===== src/rtl/ps2_key_event.sv =====
// PS/2 keyboard front end: synchronizes the raw lines, receives 11-bit frames,
// decodes make/break/E0 sequences, tracks shift and queues key-make events.
module ps2_key_event #(
  parameter int FIFO_DEPTH = 8,
  parameter int TIMEOUT    = 50000
) (
  input  logic        clk,
  input  logic        resetn,
  input  logic        ps2_clk,
  input  logic        ps2_data,
  output logic        evt_valid,
  input  logic        evt_ready,
  output logic [7:0]  evt_code,
  output logic        evt_ext,
  output logic        shift,
  output logic [18:0] press_count,
  output logic        overflow,
  output logic        frame_err
);

  localparam int AW = $clog2(FIFO_DEPTH);
  localparam int TW = $clog2(TIMEOUT + 1);

  typedef enum logic [1:0] {IDLE, EXT, BRK, EXT_BRK} state_t;

  logic [2:0]    clk_sync;
  logic [2:0]    data_sync;
  logic          fall;
  logic          sample;
  logic [3:0]    bit_cnt;
  logic [9:0]    shreg;
  logic [TW-1:0] idle_cnt;
  logic          frame_ok;
  logic          rx_valid;
  logic [7:0]    rx_byte;

  state_t        state_reg;
  state_t        state_next;
  logic          push;
  logic [8:0]    push_data;
  logic          lshift_set, lshift_clr, rshift_set, rshift_clr;
  logic          lshift_reg, rshift_reg;

  logic [8:0]    mem [FIFO_DEPTH];
  logic [AW:0]   wr_ptr, rd_ptr;
  logic          empty, full, pop, push_ok;
  logic [8:0]    head;

  always_ff @(posedge clk or negedge resetn) begin
    if (!resetn) begin
      clk_sync  <= 3'b111;
      data_sync <= 3'b111;
    end else begin
      clk_sync  <= {clk_sync[1:0], ps2_clk};
      data_sync <= {data_sync[1:0], ps2_data};
    end
  end

  assign fall   = clk_sync[2] & ~clk_sync[1];
  assign sample = data_sync[2];

  // On the 11th edge shreg holds start (bit 0), data (8:1) and parity (9); sample is the stop bit.
  assign frame_ok = ~shreg[0] & sample & (^shreg[9:1]);

  always_ff @(posedge clk or negedge resetn) begin
    if (!resetn) begin
      bit_cnt   <= 4'd0;
      shreg     <= 10'd0;
      idle_cnt  <= '0;
      rx_valid  <= 1'b0;
      rx_byte   <= 8'd0;
      frame_err <= 1'b0;
    end else begin
      rx_valid  <= 1'b0;
      frame_err <= 1'b0;
      if (fall) begin
        idle_cnt <= '0;
        if (bit_cnt == 4'd10) begin
          bit_cnt <= 4'd0;
          if (frame_ok) begin
            rx_valid <= 1'b1;
            rx_byte  <= shreg[8:1];
          end else begin
            frame_err <= 1'b1;
          end
        end else begin
          bit_cnt <= bit_cnt + 4'd1;
          shreg   <= {sample, shreg[9:1]};
        end
      end else if (bit_cnt != 4'd0) begin
        if (idle_cnt == TW'(TIMEOUT - 1)) begin
          bit_cnt  <= 4'd0;
          idle_cnt <= '0;
        end else begin
          idle_cnt <= idle_cnt + 1'b1;
        end
      end else begin
        idle_cnt <= '0;
      end
    end
  end

  always_ff @(posedge clk or negedge resetn) begin
    if (!resetn) state_reg <= IDLE;
    else         state_reg <= state_next;
  end

  always_comb begin
    state_next = state_reg;
    if (rx_valid) begin
      case (state_reg)
        IDLE: begin
          if (rx_byte == 8'hE0)      state_next = EXT;
          else if (rx_byte == 8'hF0) state_next = BRK;
        end
        EXT: begin
          if (rx_byte == 8'hF0)      state_next = EXT_BRK;
          else if (rx_byte != 8'hE0) state_next = IDLE;
        end
        default: state_next = IDLE;
      endcase
    end
  end

  always_comb begin
    push       = 1'b0;
    push_data  = 9'd0;
    lshift_set = 1'b0;
    lshift_clr = 1'b0;
    rshift_set = 1'b0;
    rshift_clr = 1'b0;
    if (rx_valid) begin
      case (state_reg)
        IDLE: begin
          case (rx_byte)
            8'hE0, 8'hF0, 8'hAA, 8'hFA: ;
            8'h12:   lshift_set = 1'b1;
            8'h59:   rshift_set = 1'b1;
            default: begin
              push      = 1'b1;
              push_data = {1'b0, rx_byte};
            end
          endcase
        end
        EXT: begin
          if (rx_byte != 8'hE0 && rx_byte != 8'hF0) begin
            push      = 1'b1;
            push_data = {1'b1, rx_byte};
          end
        end
        BRK: begin
          lshift_clr = (rx_byte == 8'h12);
          rshift_clr = (rx_byte == 8'h59);
        end
        default: ;
      endcase
    end
  end

  always_ff @(posedge clk or negedge resetn) begin
    if (!resetn) begin
      lshift_reg <= 1'b0;
      rshift_reg <= 1'b0;
    end else begin
      if (lshift_set)      lshift_reg <= 1'b1;
      else if (lshift_clr) lshift_reg <= 1'b0;
      if (rshift_set)      rshift_reg <= 1'b1;
      else if (rshift_clr) rshift_reg <= 1'b0;
    end
  end

  assign shift = lshift_reg | rshift_reg;

  // Pointers carry one wrap bit so full and empty are distinguishable.
  assign empty   = (wr_ptr == rd_ptr);
  assign full    = (wr_ptr[AW] != rd_ptr[AW]) && (wr_ptr[AW-1:0] == rd_ptr[AW-1:0]);
  assign pop     = ~empty & evt_ready;
  assign push_ok = push & (~full | pop);

  always_ff @(posedge clk) begin
    if (push_ok) mem[wr_ptr[AW-1:0]] <= push_data;
  end

  assign head      = mem[rd_ptr[AW-1:0]];
  assign evt_valid = ~empty;
  assign evt_code  = empty ? 8'd0 : head[7:0];
  assign evt_ext   = empty ? 1'b0 : head[8];

  always_ff @(posedge clk or negedge resetn) begin
    if (!resetn) begin
      wr_ptr      <= '0;
      rd_ptr      <= '0;
      press_count <= 19'd0;
      overflow    <= 1'b0;
    end else begin
      if (push_ok) begin
        wr_ptr      <= wr_ptr + 1'b1;
        press_count <= press_count + 19'd1;
      end
      if (pop) rd_ptr <= rd_ptr + 1'b1;
      if (push & full & ~pop) overflow <= 1'b1;
    end
  end

endmodule


===== config.mk =====
export PLATFORM = ihp-sg13g2
export DESIGN_NAME = ps2_key_event
export DESIGN_NICKNAME = d
export VERILOG_FILES = /design/src/rtl/ps2_key_event.sv
export SDC_FILE = /design/constraint.sdc
export NUM_CORES = 1
export LEC_CHECK = 0
export BUFFER_PORTS_ARGS = -buffer_cell sg13g2_buf_2
export CAP_MARGIN = 25
export CELL_PAD_IN_SITES_DETAIL_PLACEMENT = 1
export CELL_PAD_IN_SITES_GLOBAL_PLACEMENT = 1
export CORE_MARGIN = 20
export CORE_UTILIZATION = 35
export DETAILED_ROUTE_END_ITERATION = 6
export PLACE_DENSITY_LB_ADDON = 0.12
export REMOVE_ABC_BUFFERS = 1
export SLEW_MARGIN = 20
export SYNTH_ARGS = -nofsm -noshare
export SYNTH_HDL_FRONTEND = slang
export SYNTH_SLANG_ARGS = --single-unit

===== constraint.sdc =====
create_clock -name clk -period 2.2 [get_ports clk]
set_input_delay 0.33 -clock clk [delete_from_list [all_inputs] [get_ports clk]]
set_output_delay 0.33 -clock clk [all_outputs]
set_load 0.01 [all_outputs]

; ---- Word level (Yosys, flattened, before mapping)
; Memory sizes are Yosys's and may differ from the RTL's.
; Index checks and enable logic that the tools add are counted.
[op_classes]
n_eq_ne = 17
muxes = 44
bitwise_logic = 15
reduce_logical = 14
addsub = 5
[op_table]
columns = cell, n
row1 = $mux W16, 3
row2 = $eq A8 B8 Y1 const B, 4
row3 = $mux W1, 26
row4 = $add A19 B1 Y19 const B, 1
row5 = $mux W9, 2
row6 = $pmux W9 S2, 1
row7 = $add A16 B1 Y16 const B, 1
row8 = $eq A16 B16 Y1 const B, 1
row9 = $mux W4, 4
row10 = $mux W8, 2
row11 = $ne A8 B8 Y1 const B, 2
row12 = $add A4 B1 Y4 const B, 3
row13 = $reduce_xor A9 Y1, 1
row14 = $eq A8 B5 Y1 const B, 1
row15 = $eq A8 B7 Y1 const B, 1
row16 = $mux W2, 4
row17 = $reduce_bool A2 Y1, 4
row18 = $and A1 B1 Y1, 7
row19 = $ne A3 B3 Y1 const B, 2
row20 = $not A1 Y1, 6
row21 = $reduce_and A3 Y1, 2
row22 = $reduce_or A6 Y1, 1
row23 = $eq A4 B4 Y1, 1
row24 = $eq A4 B4 Y1 const B, 1
row25 = 11 further kinds, 14
[word_totals]
register_bits = 78
mem_bits_rw = 72
out_inout_bits = 32
elab_cells = 111
in_bits = 5
mem_count = 1
[memory_table]
columns = memory, depth, word_bits, read_ports, rd_ports_with_merged_regs, write_ports, line_no
row1 = mem, 8, 9, 1, 0, 1, 44  ; logic [8:0] mem [FIFO_DEPTH];

; ---- Depth between registers and ports, before layout
; Gate-level depths: netlist (run 1).
[depth]
depth_word = 8
depth_mapped = 9
depth_no_buf = 7

; ---- Worst setup path after synthesis (run 1)
; Ideal clock, no wire load.
[synth_timing]
path_type = register to output
from = reg rd_ptr[0]
to = out evt_code[0]
t_required_ns = 1.870
n_path_buf = 2
stages_incl_launch_ff = 6
arrival_ns = 1.061
setup_slack_ns = 0.809
path_cell_list = dfrbpq_1 -> buf_1 -> buf_1 -> mux4_1 -> nand2_1 -> a21oi_1
[synth_via]
elab_chain_cells = 2
elab_cells_between_ends = 3
classes_between = eq/ne (1) / mux (1) / memory (1)
[synth_lines]
columns = item, line_no
row1 = "start, declared", 45  ; logic [AW:0] wr_ptr, rd_ptr;
row2 = "start signal, assigned", 200  ; if (pop) rd_ptr <= rd_ptr + 1'b1;
row3 = $mem_v2 Z8 W9 / $eq A4 B4 Y1 (equally long branches), --
row4 = $mux W8 *, 186  ; assign evt_code = empty ? 8'd0 : head[7:0];
row5 = "end, declared", 13  ; output logic [7:0] evt_code,
; Mark *: on every way between the ends. The rest lies on a longest branch, timed or not.

; ---- Final worst setup path (run 1)
[layout_timing]
from = reg rd_ptr[0]
to = out evt_code[7]
; The elaborated chain is that of the path after synthesis.

==> results of run 1 <==
## what timing repair did
action | 4_1_cts | 5_1_grt
gates resized for setup | 0 | 1
setup endpoints to repair | 0 | 4
setup buffers | 0 | 0
## cells in the mapped netlist, drive strengths merged, types with 7 or more instances
master / instances
dfrbpq: 150
nand2: 47
nor2: 33
inv: 17
nand2b: 7
nand3: 20
mux4: 18
xnor2: 43
a21oi: 16
buf: 34
xor2: 12
mux2: 92
nand4: 16
and2: 14
o21ai: 10
## worst max path at each step
stage                     cells after the start                          end                    from  slack (ns)
after floorplan                               5          mem[7][0]$_DFFE_PP_   rd_ptr[0]$_DFFE_PN0P_       -0.91
after global placement                        8          mem[1][8]$_DFFE_PP_  rx_byte[6]$_DFFE_PN0P_        0.35
after detailed placement                      9  press_count[18]$_DFFE_PN0P_  rx_byte[6]$_DFFE_PN0P_        0.26
after CTS                                     7                  evt_code[3]   rd_ptr[1]$_DFFE_PN0P_        0.08
after global routing                          7                  evt_code[1]   rd_ptr[1]$_DFFE_PN0P_        0.05
final                                         6                  evt_code[7]   rd_ptr[0]$_DFFE_PN0P_        0.19
## power by group
group	switching [uW]	internal [uW]
registers	157	3970
logic	474	615
clock network	945	2170
total	1580	6750
## per-stage QoR
| stage | setup slack, ns | setup TNS [ns] |
|---|---|---|
| 2_1_floorplan | -0.9112 | -67.81 |
| 3_3_place_gp | 0.3545 | 0 |
| 3_5_place_dp | 0.2583 | 0 |
| 4_1_cts | 0.07884 | 0 |
| 5_1_grt | 0.04809 | 0 |
| 6_report | 0.1943 | 0 |
## logic make-up after synthesis
family,count (synthesis)
xor gates and xnor gates,55
DFF,150
muxes,110
other,1
and+or+nand+nor,164
AOI/OAI and AO/OA,30
buffers and inverters,51
## final cells by class
class                   instances  area share (%)
repair buffers                 86           4.688
tie cells                      72           3.462
multi-input cells             359           32.23
flip-flops and latches        150           48.68
clock buffers                  49           9.965
clock inverters                10          0.3606
inverters                      17          0.6131
## worst max-delay path: stages (launching register included)
cell and delay (ns):
dfrbpq_1 0.20, buf_2 0.23, buf_1 0.34, mux4_1 0.31, nand2_1 0.05, a21oi_1 0.08, buf_2 0.10
## routing by layer
layer   up-vias  routed length, um  GRT usage (%)
Metal1     2383                  -              -
Metal2     2054              12790          14.56
Metal3       26               9449          9.354
Metal4        0                112        0.05829
Metal5        -                  0              0
==> metrics.cfg, run 1 <==
[run_status]
outcome=finished, violations left
violations=fanout limit

[clock_tree]
htreeDepth=5
hold_buffers=0
cts_root_buffer=buf_8
clkLatencyLatePin_ns=0.37
cts_tree=done
cts.sinks=150
cts_buffer_depth=3
cts_buffers=49
clkTransAtPathRegs_ns=0.02

[pwr]
power.total_uw=8326
p_per_area_mw_per_mm2=551.6
max-vdd-ir-drop_uv=11550
p_leak_uw=1.298

[placed_design]
place_hpwl_mm=16.30
place_area_mm2=0.01353
dpl.cell_count=684
portBuffers=36
routabilityCongestion=0.4748

[routing]
dr.pass1.iters=4
drt-total-wl_mm=22.35
routed-via-count=4463
drtIter0Drc=157
post_drt_wl_per_cell_um=30.08
ant_nets=0
vias_per_cell=6.007
drc=0

[synthesis]
synth_simple_gate_area_share_pct=11.28
synthMuxAreaShare_pct=18.61
yosysUniqueCellTypes=29
synth_warnings=1
ys_ff_latch=150
syn_inst=561
synth.avg_cell_area_um2=22.56
synth_top_area_share_pct=58.07
synth_top_flop_cell=dfrbpq_1
synth-seq-area-share_pct=58.07
synth_top_area_cell=dfrbpq_1
syn_area_mm2=0.01265
synth_xor_area_share_pct=6.309
synth_comb_area_leader=multiplexers
synth_compound_area_share_pct=2.236
ys_top_cells_by_area=dfrbpq_1, mux2_1, mux4_1

[final_layout]
synthToLayoutAreaGrowth_pct=19.29
most-common-layout-cells=dfrbpq_1, mux2_1, tiehi, nand2_1, buf_1
post-route-util_pct=42.98
largest_reg_flops=72
fillers=2210
nets=740
diodes=0
final_common_cell=dfrbpq_1
multi_input_area_mm2=0.004864
fin_area_mm2=0.01509
instances_no_fill=743
final_layout_size_suffix_gt1_share_pct=12.25
seqCellArea_mm2=0.007348

[sta]
rsz0062_at_grt=false
worstMarginPinSlew_ns=0.5379
drv_fanout=1
hold_viol=0
max_slew_margin_pct=78.55
slew_violations=0
fmax_mhz=498.6
fin_crit_sh_pct=91.17
finalSetupViolCount=0
whs_ns=0.07202
layout_min_cycle_time_ns=2.006
skew_ns=0.006823

[min_path]
whs_endpoint=data_sync[0]$_DFF_PN1_
worstHoldStart=ps2_data
hp-class=primary input to flop
worstHoldPathCells=2

[die]
start_util_pct=36.03
core_area_mm2=0.03512
nWellTaps=0
placementRows=49
fp.dieH_um=230.1
die_x_um=230.1
die_area_mm2=0.05296
num_io_pins=37

[setup_path]
crit_fanout=8
worstReg2RegEnd=press_count[18]$_DFFE_PN0P_
worstPathRequired_ns=1.87
critical_path_arrival_ns=1.68
r2r_setup_slack_ns=0.27
rr_startpoint=rx_byte[6]$_DFFE_PN0P_
end_kind=output pin
path_class=flop to output pin
crit_path_start_kind=flop
worst-r2r-cell-count=9

[global_routing]
grt_pass1_wl_mm=35.30
grt-ovfl-total=0
antenna_found_initial=0
grt_pass1_vias=5091
grt_max_degree=17
grt_usage_pct=5.857

[run]
drv_cap=0

Power figures use the tool's default switching activity.
==> run 2: changes to the inputs <==
CORE_ASPECT_RATIO = 0.8   (was default)
CTS_BUF_LIST = sg13g2_buf_8   (was default)
PLACE_DENSITY = 0.7   (was default)
PLACE_DENSITY_LB_ADDON = default   (was 0.12)
==> run 2 against run 1 <==
The run still ends with fanout limit unresolved. Cell count unchanged. Critical path depth did not move. Sequential power barely moved. Sequential share of layout area is 1.2 points higher. Clock skew is 0.0015 ns lower. Routed wire length is essentially flat. Clock power is 19% lower. Combinational power about the same. Critical path type unchanged. Largest cell class unchanged.
==> metrics.cfg, run 2 (synthesis results as in run 1) <==
[die]
start_util_pct=35.86
core_area_mm2=0.03529
nWellTaps=0
fp.dieH_um=210.1
die_area_mm2=0.05306
placementRows=44
num_io_pins=37
die_x_um=252.6

[pwr]
p_per_area_mw_per_mm2=524.4
max-vdd-ir-drop_uv=27110
p_leak_uw=1.306

[placed_design]
portBuffers=36
place_hpwl_mm=16.51
routabilityCongestion=0.5103
dp_slack_ns=0.4087
dpl.cell_count=684

[routing]
drt-total-wl_mm=22.35
dr_wl_metal3_mm=10.70
ant_nets=0
routed-via-count=4543
wl_metal2_mm=11.35
dr.pass1.iters=4
drc=0
vias_per_cell=6.114
post_drt_wl_per_cell_um=30.08
wl_metal4_um=297
drtIter0Drc=185

[setup_path]
end_kind=output pin
critical_path_arrival_ns=1.76
crit_fanout=8
worstPathRequired_ns=1.87
rr_startpoint=rx_byte[6]$_DFFE_PN0P_
crit_path_start_kind=flop
path_class=flop to output pin
cp-startpoint=rd_ptr[0]$_DFFE_PN0P_

[global_routing]
grt_usage_pct=5.681
grt-ovfl-total=0
grt_pass1_wl_mm=34.99
grt_pass1_vias=4992
antenna_found_initial=0
grt_max_degree=17

[final_layout]
final_common_cell=dfrbpq_1
nets=740
synthToLayoutAreaGrowth_pct=16.40
most-common-layout-cells=dfrbpq_1, mux2_1, tiehi, buf_8, buf_1
final_layout_size_suffix_gt1_share_pct=11.84
largest_reg_flops=72
diodes=0
instances_no_fill=743

[sta]
worstMarginPinSlew_ns=0.4445
layout_min_cycle_time_ns=2.094
slew_violations=0
finalSetupViolCount=0
drv_fanout=1
skew_ns=0.005370
hold_viol=0
fmax_mhz=477.5
final.setup.worst_slack_ns=0.1059
max_slew_margin_pct=82.27
rsz0062_at_grt=false
fin_crit_sh_pct=95.19

[clock_tree]
hold_buffers=0
cts_tree=done
cts_setup_buffers=0
htreeDepth=5
cts_buffer_depth=3
cts_buffers=49
clkTransAtPathRegs_ns=0.03
cts.sinks=150
clkLatencyLatePin_ns=0.30
ctsResizeCount=0
cts_root_buffer=buf_8

[run_status]
outcome=finished, violations left
violations=fanout limit

[min_path]
hp-class=primary input to flop
worstHoldStart=ps2_data

[run]
drv_cap=0

-- run 2: cell types whose count changed in the layout (fill, tap and decap cells not counted) --
cell and change:
buf_16 -16, buf_8 +16, buf_1 +3, buf_4 -2, buf_2 -1
-- run 2: worst paths after layout --
kind                                               end  slack (ns)  cells past startpoint
max in group asynchronous       rshift_reg$_DFFE_PN0P_        1.30                      4
hold / removal                  data_sync[0]$_DFF_PN1_        0.14                      2
setup reg to reg           press_count[18]$_DFFE_PN0P_        0.43                      9
setup / recovery                           evt_code[6]        0.11                      6
min in group asynchronous  press_count[17]$_DFFE_PN0P_        0.27                      1
hold reg to reg                  clk_sync[1]$_DFF_PN1_        0.19                      0
-- run 2: area by class of cell --
cell class	instances	area (um^2)
tie	72	522.5
timing repair buffer	86	691.3
sequential	150	7348
fill	2289	20560
multi-input combinational	359	4864
clock buffer	49	1156
inverter	17	92.53
clock inverter	10	54.43
-- run 2: critical path, cell delays in order (launching register included) --
cell      delay (ns)
dfrbpq_1        0.27
buf_1           0.26
buf_1           0.38
mux4_1          0.32
nand2_1         0.05
a21oi_1         0.08
buf_2           0.10
-- run 2: layer usage --
metal	vias up	GRT usage [%]	part of all wire, %
Metal4	5	0	1.3
Metal3	49	9.987	48
Metal2	2114	13.03	51
Metal1	2375	-	-
Metal5	-	0	0.036
-- run 2: per-stage QoR --
| stage | instance area [um^2] | power, uW | TNS (ns) | util (%) | hold slack (ns) |
|---|---|---|---|---|---|
| after detailed placement | 13520 | 5233 | 0 | 38.31 | 0.1848 |
| after global placement | 13520 | 5198 | 0 | 38.31 | 0.1850 |
| after global routing | 14730 | 7983 | 0 | 41.74 | 0.1092 |
| after CTS | 14730 | 7753 | 0 | 41.74 | 0.1168 |
| after floorplan | 12830 | 4971 | -67.81 | - | 0.1836 |
| final | 14730 | 7724 | 0 | 41.74 | 0.1366 |
-- run 2: where the power goes --
group	switching, uW	internal [uW]	total [uW]
sequential	177	3970	4140
clock	876	1640	2520
combinational	449	613	1060
